==> src/rtl/mem_arbiter_pkg.sv <==
// Shared definitions for the two-port data-memory arbiter: memory write-width
// codes and the arbiter FSM state encoding.
package mem_arbiter_pkg;

    localparam int MEMWRWIDTH_W = 2;

    typedef logic [MEMWRWIDTH_W-1:0] mem_width_t;

    localparam mem_width_t WIDTH_WORD  = 2'd0;
    localparam mem_width_t WIDTH_HWORD = 2'd1;
    localparam mem_width_t WIDTH_BYTE  = 2'd2;

    typedef enum logic [1:0] {
        ST_IDLE  = 2'd0,
        ST_LOCK0 = 2'd1,
        ST_LOCK1 = 2'd2
    } arb_state_e;

endpackage

==> src/rtl/mem_arbiter.sv <==
// Two-port round-robin arbiter in front of a single data memory, with
// lockable bursts bounded by MAX_BURST and one-cycle registered read responses.
module mem_arbiter
    import mem_arbiter_pkg::*;
#(
    parameter int MAX_BURST = 8
) (
    input  logic                    clk,
    input  logic                    rst,

    input  logic                    rq0_valid,
    output logic                    rq0_ready,
    input  logic                    rq0_we,
    input  logic                    rq0_lock,
    input  logic [31:0]             rq0_addr,
    input  logic [31:0]             rq0_wdata,
    input  logic [MEMWRWIDTH_W-1:0] rq0_width,

    input  logic                    rq1_valid,
    output logic                    rq1_ready,
    input  logic                    rq1_we,
    input  logic                    rq1_lock,
    input  logic [31:0]             rq1_addr,
    input  logic [31:0]             rq1_wdata,
    input  logic [MEMWRWIDTH_W-1:0] rq1_width,

    output logic                    rs0_valid,
    output logic [31:0]             rs0_rdata,
    output logic                    rs1_valid,
    output logic [31:0]             rs1_rdata,

    output logic                    mem_write_en,
    output logic [31:0]             mem_addr,
    output logic [31:0]             mem_din,
    output logic [MEMWRWIDTH_W-1:0] mem_write_width,
    input  logic [31:0]             mem_dout
);

    localparam int             CNT_W   = $clog2(MAX_BURST + 1);
    localparam logic [CNT_W-1:0] CNT_MAX = CNT_W'(MAX_BURST);

    arb_state_e       state;
    logic             rr;
    logic [CNT_W-1:0] cnt;

    logic gnt0, gnt1;
    logic xfer0, xfer1;
    logic burst_full;

    assign burst_full = (cnt == CNT_MAX);

    // NOTE: every combinational output gets a default first so no path leaves it unassigned (no latch).
    always_comb begin
        gnt0 = 1'b0;
        gnt1 = 1'b0;
        unique case (state)
            ST_IDLE: begin
                if (rq0_valid && rq1_valid) begin
                    gnt0 = ~rr;
                    gnt1 = rr;
                end else begin
                    gnt0 = rq0_valid;
                    gnt1 = rq1_valid;
                end
            end
            // A full burst yields exactly one slot to a waiting partner.
            ST_LOCK0: begin
                if (burst_full && rq1_valid) gnt1 = 1'b1;
                else                         gnt0 = rq0_valid;
            end
            ST_LOCK1: begin
                if (burst_full && rq0_valid) gnt0 = 1'b1;
                else                         gnt1 = rq1_valid;
            end
            default: ;
        endcase
    end

    assign rq0_ready = gnt0 & ~rst;
    assign rq1_ready = gnt1 & ~rst;
    assign xfer0     = rq0_valid & rq0_ready;
    assign xfer1     = rq1_valid & rq1_ready;

    always_comb begin
        mem_write_en    = 1'b0;
        mem_addr        = '0;
        mem_din         = '0;
        mem_write_width = '0;
        if (xfer0) begin
            mem_write_en    = rq0_we;
            mem_addr        = rq0_addr;
            mem_din         = rq0_wdata;
            mem_write_width = rq0_width;
        end else if (xfer1) begin
            mem_write_en    = rq1_we;
            mem_addr        = rq1_addr;
            mem_din         = rq1_wdata;
            mem_write_width = rq1_width;
        end
    end

    // NOTE: sequential state uses non-blocking assignments so every register samples pre-edge values.
    always_ff @(posedge clk) begin
        if (rst) begin
            state     <= ST_IDLE;
            rr        <= 1'b0;
            cnt       <= '0;
            rs0_valid <= 1'b0;
            rs1_valid <= 1'b0;
            rs0_rdata <= '0;
            rs1_rdata <= '0;
        end else begin
            rs0_valid <= xfer0 & ~rq0_we;
            rs1_valid <= xfer1 & ~rq1_we;
            if (xfer0 && !rq0_we) rs0_rdata <= mem_dout;
            if (xfer1 && !rq1_we) rs1_rdata <= mem_dout;

            unique case (state)
                ST_IDLE: begin
                    if (xfer0) begin
                        rr <= 1'b1;
                        if (rq0_lock) begin
                            state <= ST_LOCK0;
                            cnt   <= CNT_W'(1);
                        end
                    end else if (xfer1) begin
                        rr <= 1'b0;
                        if (rq1_lock) begin
                            state <= ST_LOCK1;
                            cnt   <= CNT_W'(1);
                        end
                    end
                end
                ST_LOCK0: begin
                    if (xfer1) begin
                        state <= ST_IDLE;
                        cnt   <= '0;
                        rr    <= 1'b0;
                    end else if (xfer0 && rq0_lock) begin
                        if (!burst_full) cnt <= cnt + 1'b1;
                    end else begin
                        state <= ST_IDLE;
                        cnt   <= '0;
                        rr    <= 1'b1;
                    end
                end
                ST_LOCK1: begin
                    if (xfer0) begin
                        state <= ST_IDLE;
                        cnt   <= '0;
                        rr    <= 1'b1;
                    end else if (xfer1 && rq1_lock) begin
                        if (!burst_full) cnt <= cnt + 1'b1;
                    end else begin
                        state <= ST_IDLE;
                        cnt   <= '0;
                        rr    <= 1'b0;
                    end
                end
                default: begin
                    state <= ST_IDLE;
                    cnt   <= '0;
                end
            endcase
        end
    end

endmodule

==> config.mk <==
export PLATFORM = asap7
export DESIGN_NAME = mem_arbiter
export DESIGN_NICKNAME = d
export VERILOG_FILES = /design/src/rtl/mem_arbiter_pkg.sv /design/src/rtl/mem_arbiter.sv
export SDC_FILE = /design/constraint.sdc
export NUM_CORES = 1
export LEC_CHECK = 0
export BUFFER_PORTS_ARGS = -buffer_cell BUFx4_ASAP7_75t_R
export CORE_ASPECT_RATIO = 2
export CORE_MARGIN = 1.2
export CORE_UTILIZATION = 39
export CORNER = TC
export CTS_CLUSTER_SIZE = 28
export DETAILED_ROUTE_END_ITERATION = 8
export PLACE_DENSITY_LB_ADDON = 0.15
export SYNTH_ARGS = -nofsm -noshare
export SYNTH_HDL_FRONTEND = slang
export SYNTH_SLANG_ARGS = --single-unit
==> constraint.sdc <==
# times in ps, capacitances in fF
create_clock -name clk -period 375 [get_ports clk]
set_input_delay 75 -clock clk [delete_from_list [all_inputs] [get_ports clk]]
set_output_delay 75 -clock clk [all_outputs]
set_load 1 [all_outputs]
==> qor.csv, run 1 <==
stage;metric;value;unit
global_routing;first-pass GRT wire length;3240;µm
placement;port bufs;306;
placement;HPWL after DPL;1740;µm
power_and_ir_drop;Leakage;120;nW
sta;Hold WS;25.1;ps
die;cell row count;62;
logic_synthesis;top cell type's share of synthesized area;37.8;%
global_routing;vias in the first global route;5899;
sta;fin crit period;423;ps
setup_path;reg2reg path depth;10;
logic_synthesis;register area share after synthesis;37.8;%
placement;gp weighted congestion;0.585;
logic_synthesis;count leader, synth;INVx1;
logic_synthesis;post-synthesis simple-gate area fraction;11.3;%
power_and_ir_drop;Switching Fraction;23.9;%
power_and_ir_drop;Pwr Density;6710;nW/µm²
power_and_ir_drop;combinational share of power;31.5;%
logic_synthesis;Synth async-reset ratio;0;%
route;Post-DRT Antenna Nets;0;
cts;Clock Path Buffers;2;
sta;Final Cycle Share;113;%
power_and_ir_drop;total power draw;0.677;mW
cts;clock latency at the later pin of the worst-skew pair;64;ps
logic_synthesis;Adder-Cell Fraction of Synth Area;0;%
sta;clk_skew;4.51;ps
logic_synthesis;Mapped Cells;443;
sta;RSZ-0062 raised after global routing;yes;
logic_synthesis;compound-cell area share of the yosys netlist;38.8;%
setup_path;arrival time at the worst endpoint;348;ps
power_and_ir_drop;Max rail drop VDD;0.00267;V
die;Die Footprint;211;µm²
cts;H-tree depth;3;
power_and_ir_drop;Net Sw Power;0.162;mW
sta;setup ws final;-47.6;ps
global_routing;GRT overflow;0;
layout;# diodes;0;
logic_synthesis;Area contributors post-synth;DFFHQNx1 (38%), OA211x2 (14%), AO22x1 (14%);
setup_path;worst r2r src;state[1]$_SDFFE_PP0P_;
die;core area;141;µm²
logic_synthesis;Post-Syn Area;56.4;µm²
route;DR WL/cell;2.44;µm
logic_synthesis;post-synth cell types;27;
logic_synthesis;Synth top cells by count;INVx1 (74), DFFHQNx1 (73), OA211x2 (67);
outcome;failing checks;negative setup slack;
layout;proportion of layout cells with a drive suffix above 1;71.2;%
hold_path;hold path cells;2;
setup_path;Crit Reg-Reg Endpoint;rs1_rdata[5]$_SDFFE_PP0P_;
die;num ports;307;
logic_synthesis;area leader, netlist;DFFHQNx1;
setup_path;r2r setup slk;10;ps
job;max-cap violation count;0;
sta;Worst-Margin Slew;138;ps
setup_path;CP endpoint kind;output port;
power_and_ir_drop;sequential power share;36.6;%
cts;Sink Count;73;
logic_synthesis;syn nets;615;
die;initial core utilization;40.0;%
layout;utilization after layout;71.6;%
route;WL final;2210;µm
sta;Max Freq;2370;MHz
global_routing;GRT Resource Usage Total;12.1;%
die;Die H;19.4;µm
layout;Syn-to-layout area delta;79.2;%
cts;CTS tree;done;
sta;Final Hold Violating Endpoints;0;
setup_path;kind of critical path;reg -> out;
layout;Finished Layout Cells;905;
global_routing;pin count of the biggest net entering global routing;53;
die;Die W;10.9;µm
route;drc violations;0;
layout;area occupied by multi-input gates;29.2;µm²
cts;clk root buf;BUFx4;
logic_synthesis;XOR/XNOR Fraction of Synth Area;0.285;%
power_and_ir_drop;P_int;0.515;mW
cts;Clock Pin Slew Worst Setup and Hold Paths;25;ps
sta;final setup violation count;68;
sta;slew margin rel.;56.8;%
sta;Slew Limit Fails;0;
logic_synthesis;syn_area_per_cell;0.127;µm²
power_and_ir_drop;clock share of power;31.9;%
layout;fin nets;948;
cts;total CTS buffers;9;
outcome;outcome;finished with violations;
layout;filler instances;753;
logic_synthesis;synth warn;1;
route;routed vias/inst;6.66;
route;Via Count;6028;
route;first-pass detailed-route iteration total;4;
setup_path;CP required;300;ps
hold_path;Hold/Removal Path Class;in -> reg;
placement;Placed Cells;858;
hold_path;Min-Delay Endpoint;cnt[3]$_SDFFE_PP0P_;
logic_synthesis;Synth Register Bits;73;
setup_path;Critical Path Start Type;flip-flop;
layout;register area;21.3;µm²
hold_path;HP Start;rst;
logic_synthesis;main combinational cell family by area after synthesis;compound AO/OA/AOI/OAI gates;
logic_synthesis;Primary FF master, synth;DFFHQNx1;
setup_path;CP max FO;7;
route;initial drt markers;117;
==> layout make-up <==
class / instances / share of cell area, %
Timing Repair Buffer: 362 / 40.5
Multi-Input combinational cell: 254 / 29.0
Sequential cell: 73 / 21.1
Tap cell: 124 / 3.58
Inverter: 76 / 3.33
Clock buffer: 13 / 2.28
Clock inverter: 3 / 0.260
==> critical path, stage by stage (launching register included) <==
cell and delay (ps):
DFFHQNx1 67, INVx2 15, OR5x1 43, OA211x2 44
NOR2x2 21, BUFx3 24, BUFx6f 19, AO22x1 23
BUFx4 24
==> sequential cells by signal, indices dropped and copies added, names as in the netlist <==
register / cells
rr: 1
rs0_valid: 1
state: 2
cnt: 4
rs0_rdata: 32
rs1_valid: 1
rs1_rdata: 32
==> layer usage <==
| metal | vias to the layer above | part of all wire, % | wire, µm | track usage, % |
|---|---|---|---|---|
| M1 | 2236 | - | - | - |
| M2 | 3021 | 28 | 624 | 19.3 |
| M3 | 551 | 48 | 1070 | 25.2 |
| M4 | 220 | 14 | 319 | 8.28 |
| M5 | 0 | 8.9 | 196 | 6.46 |
| M6 | 0 | 0 | 0 | 0 |
| M7 | - | 0 | 0 | 0 |
==> placed cells by master, fill, tap and decap left out, types with 4 or more instances in the layout <==
master	n
AND2x2	4
AO21x1	35
AO22x1	9
AO22x2	60
BUFx12f	7
BUFx3	32
BUFx4	253
BUFx4f	5
BUFx6f	74
DFFHQNx1	72
INVx1	73
NAND2x1	9
OA211x2	67
OA21x2	4
OR2x2	32
OR3x1	8
==> logic make-up (layout without fill, tap and decap cells) <==
family	Yosys count	count (layout)
simple gates	69	69
xor+xnor	1	1
flops	73	73
buf+inv	116	454
compound gates	184	184
==> what timing repair did <==
item | 4_1_cts | 5_1_grt
setup endpoints to repair | 69 | 69
gates resized for setup | 128 | 92
pin swaps | 13 | 14
cloned | 5 | 7
hold buffers | 0 | 0
setup buffers | 11 | 9
==> power groups by stage <==
| stage | clock (mW) | sequential (mW) | combinational, mW |
|---|---|---|---|
| 6_report | 0.216 | 0.248 | 0.213 |
| 5_1_grt | 0.224 | 0.249 | 0.221 |
| 4_1_cts | 0.217 | 0.248 | 0.199 |
| 3_5_place_dp | 0 | 0.258 | 0.176 |
| 3_3_place_gp | 0 | 0.258 | 0.174 |
| 2_1_floorplan | 0 | 0.258 | 0.0721 |
==> worst max-delay path by stage <==
| stage | startpoint | endpoint | slack [ps] | cells after the start |
|---|---|---|---|---|
| floorplan | cnt[0]$_SDFFE_PP0P_ | mem_din[13] | 3 | 7 |
| global placement | state[0]$_SDFFE_PP0P_ | mem_din[3] | 8 | 8 |
| detailed placement | rst | mem_addr[24] | 4 | 7 |
| CTS | cnt[3]$_SDFFE_PP0P_ | mem_addr[5] | -46 | 7 |
| global route | state[0]$_SDFFE_PP0P_ | mem_addr[18] | -58 | 8 |
| finish | state[0]$_SDFFE_PP0P_ | mem_addr[30] | -48 | 8 |
==> stage by stage <==
stage          TNS, ps  area (µm²)  setup WS [ps]
2_1_floorplan        0        56.4           3.46
3_3_place_gp         0        90.4           7.94
3_5_place_dp         0        90.4           3.63
4_1_cts          -2718        97.6          -46.2
5_1_grt          -3535         101          -57.7
6_report         -2853         101          -47.6
Power figures use the tool's default switching activity.
==> inputs of run 2 (changes only) <==
CORE_ASPECT_RATIO = 1.2   (was 2)
==> run 2 against run 1 <==
Compared with the run above:
- cell area down 4.8%
- sequential share of layout area up 1.1 points
- global-route usage down 0.77 points
- flip-flop and latch count unchanged
- worst setup slack better by 1.6 ps
- register-to-register slack better by 14 ps
- non-clock buffer count down 14
- the run still ends with negative setup slack unresolved
- cell count down 4.5%
==> qor.csv, run 2 (synthesis gave the netlist of run 1 again) <==
stage;metric;value;unit
placement;Setup Slack @ Placement;9.96;ps
sta;setup ws final;-46.0;ps
setup_path;CP required;300;ps
sta;slew margin rel.;62.0;%
setup_path;CP max FO;10;
outcome;outcome;finished with violations;
die;core area;141;µm²
layout;# diodes;0;
sta;Worst-Margin Slew;122;ps
sta;final setup violation count;69;
cts;CTS Hold Bufs;0;
cts;CTS tree;done;
setup_path;CP endpoint kind;output port;
route;initial drt markers;105;
layout;Syn-to-layout area delta;70.7;%
power_and_ir_drop;P_int;0.498;mW
power_and_ir_drop;Leakage;110;nW
cts;total CTS buffers;9;
die;Die W;13.4;µm
global_routing;first-pass GRT wire length;3020;µm
layout;commonest non-fill, non-tap cell in the layout;BUFx4;
die;num ports;307;
power_and_ir_drop;Max rail drop VDD;0.00363;V
sta;Slew Limit Fails;0;
setup_path;kind of critical path;reg -> out;
route;Post-DRT Antenna Nets;0;
global_routing;GRT Resource Usage Total;11.3;%
cts;Clock Pin Slew Worst Setup and Hold Paths;24;ps
hold_path;Hold/Removal Path Class;in -> reg;
sta;setup TNS;-2685;ps
power_and_ir_drop;clock share of power;32.7;%
cts;Clock Path Buffers;2;
sta;Final Hold Violating Endpoints;0;
sta;fin crit period;421;ps
placement;port bufs;306;
sta;RSZ-0062 raised after global routing;yes;
cts;H-tree depth;3;
sta;clk_skew;3.90;ps
route;WL final;2070;µm
cts;clk root buf;BUFx4;
setup_path;Critical Path Start Type;flip-flop;
cts;Sink Count;73;
global_routing;pin count of the biggest net entering global routing;61;
route;drc violations;0;
die;Die H;15.6;µm
global_routing;vias in the first global route;5561;
power_and_ir_drop;Switching Fraction;23.9;%
setup_path;CP Cell Sequence;NAND2x1 -> OR5x1 -> OA211x2 -> NOR2x2 -> BUFx6f -> AO22x1 -> BUFx4;
layout;proportion of layout cells with a drive suffix above 1;66.0;%
route;DR WL/cell;2.39;µm
sta;Max Freq;2380;MHz
power_and_ir_drop;sequential power share;37.9;%
layout;fin nets;935;
power_and_ir_drop;Pwr Density;6800;nW/µm²
layout;most frequent cells in the layout;BUFx4 (284), INVx1 (74), DFFHQNx1 (72);
die;cell row count;48;
layout;final instance area;96.2;µm²
setup_path;arrival time at the worst endpoint;346;ps
die;initial core utilization;39.9;%
outcome;failing checks;negative setup slack;
placement;placed cell area;89.3;µm²
power_and_ir_drop;combinational share of power;29.4;%
setup_path;CP max stage delay;60;ps
die;Die Footprint;208;µm²
route;WL M3;890;µm
route;top routing layer in use;M5;
route;DR WL M4;322;µm
route;routed vias/inst;6.74;
layout;utilization after layout;68.0;%
power_and_ir_drop;Net Sw Power;0.156;mW
global_routing;GRT overflow;0;
job;max-cap violation count;0;
route;Via Count;5821;
power_and_ir_drop;total power draw;0.655;mW
sta;Final Cycle Share;112;%
placement;HPWL after DPL;1540;µm
layout;Regs by FF count;rs0_rdata (32), rs1_rdata (32), cnt (4);
route;first-pass detailed-route iteration total;4;
route;WL M2;678;µm
setup_path;Crit-path slowest cell;DFFHQNx1;
cts;clock latency at the later pin of the worst-skew pair;63;ps
placement;gp weighted congestion;0.552;
-- run 2: area by class of cell --
class	count	area, µm²
Inverter	76	3.35
Sequential cell	73	21.3
Clock inverter	2	0.219
Multi-Input combinational cell	255	28.8
Fill cell	734	45.2
Tap cell	96	2.80
Clock buffer	14	2.32
Timing Repair Buffer	348	37.4
-- run 2: power groups by stage --
stage          logic [mW]  clock network, mW  registers (mW)
2_1_floorplan      0.0721                  0           0.258
3_3_place_gp        0.174                  0           0.258
3_5_place_dp        0.175                  0           0.258
4_1_cts             0.181              0.216           0.248
5_1_grt             0.201              0.223           0.248
6_report            0.192              0.214           0.248
-- run 2: per-layer routing --
layer	up-vias	GRT usage, %
M7	-	0
M6	0	0
M5	0	5.81
M4	164	6.62
M3	527	20.7
M2	2919	22.8
M1	2211	-
-- run 2: worst max-delay path: cells and delay by family, from the launching register on --
kind / cells / cell delay, ps
flops: 1 / 60
simple gates: 3 / 90
compound gates: 2 / 76
buf+inv: 2 / 51
-- run 2: path summary, 6_finish.rpt --
kind,startpoint,end,slack [ps],depth (start not counted)
worst max-delay path,cnt[1]$_SDFFE_PP0P_,mem_addr[27],-46,7
worst min-delay path,rst,cnt[3]$_SDFFE_PP0P_,26,2
worst max register to register,cnt[1]$_SDFFE_PP0P_,cnt[0]$_SDFFE_PP0P_,24,9
worst min register to register,rs0_rdata[23]$_SDFFE_PP0P_,rs0_rdata[23]$_SDFFE_PP0P_,75,2
-- run 2: what timing repair did --
action,CTS,global route
endpoints found under the hold margin,0,0
endpoints found under the setup margin,69,69
setup buffers,4,8
cloned,3,7
pin swaps,1,10
gates resized for setup,26,74
-- run 2: stage by stage --
step	instances	hold WS (ps)
final	864	25.6
after global placement	826	75.3
after CTS	849	23.2
after detailed placement	826	75.7
after floorplan	443	69.7
after global routing	864	22.3
==> inputs of run 3 (changes only) <==
ABC_AREA = 1   (was not set)
CORE_UTILIZATION = 40   (was 39)
PLACE_DENSITY = 0.79   (was not set)
PLACE_DENSITY_LB_ADDON = not set   (was 0.15)
==> run 3 against run 2 <==
Compared with the run above:
- the run still ends with negative setup slack unresolved
- fmax up 0.75%
- via count up 4.3%
- combinational power up 140%
- die area down 0.21%
- power up 43%
- critical path type unchanged
- largest cell class unchanged
- highest routed layer unchanged
==> qor.csv, run 3 <==
stage;metric;value;unit
outcome;outcome;finished with violations;
outcome;failing checks;negative setup slack;
logic_synthesis;syn_area_per_cell;0.125;µm²
power_and_ir_drop;Max rail drop VDD;0.00418;V
job;max-cap violation count;0;
layout;Regs by FF count;rs0_rdata (32), rs1_rdata (32), cnt (4);
layout;area occupied by multi-input gates;30.7;µm²
logic_synthesis;Synth top cells by count;OA21x2 (128), INVx1 (81), DFFHQNx1 (73);
logic_synthesis;Synth Register Bits;73;
global_routing;GRT Resource Usage Total;12.5;%
logic_synthesis;Primary FF master, synth;DFFHQNx1;
setup_path;CP max stage delay;76;ps
cts;CTS Hold Bufs;0;
die;initial core utilization;40.8;%
sta;Worst-Margin Slew;193;ps
global_routing;GRT overflow;0;
global_routing;pin count of the biggest net entering global routing;66;
placement;HPWL after DPL;1720;µm
die;Die H;15.6;µm
sta;Slew Limit Fails;0;
placement;gp weighted congestion;0.594;
setup_path;CP endpoint kind;output port;
cts;CTS tree;done;
logic_synthesis;count leader, synth;OA21x2;
logic_synthesis;register area share after synthesis;36.9;%
logic_synthesis;Synth async-reset ratio;0;%
logic_synthesis;Area contributors post-synth;DFFHQNx1 (37%), OA21x2 (23%), AO22x1 (13%);
logic_synthesis;Mapped Cells;462;
sta;RSZ-0062 raised after global routing;yes;
setup_path;arrival time at the worst endpoint;343;ps
route;Via Count;6071;
setup_path;Crit-path slowest cell;DFFHQNx2;
logic_synthesis;post-synthesis simple-gate area fraction;8.14;%
setup_path;CP Cell Sequence;BUFx3 -> NOR2x2 -> INVx3 -> OAI21x1 -> INVx1 -> AOI21x1 -> BUFx6f -> BUFx6f -> AO22x1 -> BUFx4;
global_routing;busiest grt layer;M2;
cts;clk root buf;BUFx4;
setup_path;critical path's top delay family;buffers and inverters;
sta;Max Freq;2390;MHz
global_routing;vias in the first global route;5633;
route;initial drt markers;84;
layout;most frequent cells in the layout;BUFx4 (263), OA21x2 (128), INVx1 (81);
placement;placed cell area;90.3;µm²
layout;Syn-to-layout area delta;75.6;%
route;Post-DRT Antenna Nets;0;
cts;Clock Path Buffers;2;
logic_synthesis;syn nets;634;
logic_synthesis;compound-cell area share of the yosys netlist;42.9;%
logic_synthesis;XOR/XNOR Fraction of Synth Area;0.556;%
route;routed vias/inst;6.77;
die;Die Footprint;208;µm²
route;WL final;2290;µm
cts;total CTS buffers;9;
global_routing;M3 usage;22.7;%
sta;setup ws final;-42.9;ps
layout;# diodes;0;
power_and_ir_drop;Pwr Density;9230;nW/µm²
die;Die W;13.4;µm
layout;final instance area;101;µm²
logic_synthesis;synth warn;1;
setup_path;r2r setup slk;-7;ps
layout;register area;21.3;µm²
logic_synthesis;main combinational cell family by area after synthesis;compound AO/OA/AOI/OAI gates;
die;core area;141;µm²
die;num ports;307;
sta;clk_skew;5.32;ps
cts;Clock Pin Slew Worst Setup and Hold Paths;26;ps
sta;final setup violation count;91;
power_and_ir_drop;Leakage;119;nW
layout;utilization after layout;71.6;%
logic_synthesis;top cell type's share of synthesized area;36.9;%
global_routing;grt M2 use;24.5;%
setup_path;Worst Path Buf+Inv;6;
logic_synthesis;Adder-Cell Fraction of Synth Area;0;%
layout;filler instances;687;
logic_synthesis;area leader, netlist;DFFHQNx1;
logic_synthesis;Post-Syn Area;57.6;µm²
setup_path;kind of critical path;reg -> out;
layout;commonest non-fill, non-tap cell in the layout;BUFx4;
global_routing;first-pass GRT wire length;3250;µm
cts;H-tree depth;3;
cts;clock latency at the later pin of the worst-skew pair;64;ps
sta;Final Cycle Share;111;%
route;drc violations;0;
cts;Sink Count;73;
setup_path;Critical Path Start Type;flip-flop;
sta;fin crit period;418;ps
hold_path;Hold/Removal Path Class;in -> reg;
placement;port bufs;306;
sta;slew margin rel.;39.8;%
setup_path;Worst path most repeated cell;BUFx6f;
setup_path;CP max FO;8;
logic_synthesis;post-synth cell types;22;
layout;proportion of layout cells with a drive suffix above 1;71.9;%
setup_path;CP required;300;ps
layout;fin nets;968;
route;DR WL/cell;2.56;µm
route;first-pass detailed-route iteration total;2;
global_routing;M4 usage;7.12;%
sta;Final Hold Violating Endpoints;0;
die;cell row count;48;
[run 3: cell count changes in the layout (fill, tap and decap cells not counted), moves of 26 or more]
| cell | before | now |
|---|---|---|
| OA21x2 | 4 | 128 |
| AO21x1 | 35 | 1 |
| AO22x2 | 26 | 52 |
| OR2x2 | 32 | 1 |
| AO22x1 | 43 | 14 |
| OA211x2 | 67 | 0 |
[run 3: final cells by class]
cell class                      count  share of cell area (%)
Timing Repair Buffer              357                    39.5
Tap cell                           96                    2.76
Clock inverter                      3                   0.317
Sequential cell                    73                    21.1
Inverter                           88                    4.18
Multi-Input combinational cell    267                    30.4
Clock buffer                       13                    1.81
[run 3: final timing paths]
kind	startpoint	end	cells past startpoint
max	state[0]$_SDFFE_PP0P_	mem_din[9]	10
min	rst	cnt[1]$_SDFFE_PP0P_	2
max reg2reg	state[1]$_SDFFE_PP0P_	rs1_rdata[0]$_SDFFE_PP0P_	13
min reg2reg	rs1_rdata[31]$_SDFFE_PP0P_	rs1_rdata[31]$_SDFFE_PP0P_	2
[run 3: kinds of logic after synthesis]
kind of cell / after synthesis
AO/OA/AOI/OAI: 219
buffers and inverters: 122
AND/OR/NAND/NOR: 46
XOR/XNOR: 2
flip-flops: 73
[run 3: repair_timing]
action                     4_1_cts  5_1_grt
setup buffers                   21        6
gates cloned                     8        6
pin swaps                        3       14
setup endpoints to repair       69      129
gates resized for setup         40      150
[run 3: metrics by stage]
stage / setup TNS, ps / hold slack [ps] / cells / power [mW] / worst slack, ps
after floorplan: 0 / 69.5 / 462 / 0.488 / 2.31
after global placement: 0 / 67.2 / 840 / 0.660 / 17.6
after detailed placement: 0 / 67.2 / 840 / 0.664 / 9.38
after CTS: -2325 / 29.4 / 885 / 0.886 / -37.6
after global routing: -3693 / 28.8 / 897 / 0.961 / -54.2
final: -2640 / 30.8 / 897 / 0.935 / -42.9
[run 3: where the power goes]
group,internal (mW),switching (mW),total [mW]
Combinational,0.280,0.185,0.466
Clock,0.0996,0.0874,0.187
Sequential,0.272,0.0103,0.282
Total,0.652,0.283,0.935
[run 3: worst reg2reg max path, stage by stage, from the launching register on]
cell and delay, ps:
DFFHQNx2 78, AND2x2 32, NAND2x1 14, OAI21x1 14
INVx1 13, AOI21x1 14, BUFx6f 28, BUFx6f 33
BUFx3 26, NAND2x2 26, BUFx3 27, BUFx12f 18
OA21x2 23, OA21x2 22
[run 3: per-layer routing]
layer | routed length [µm] | up-vias
M6 | 0 | 0
M7 | 0 | -
M5 | 243 | 0
M4 | 340 | 209
M1 | - | 2228
M2 | 745 | 3093
M3 | 964 | 541
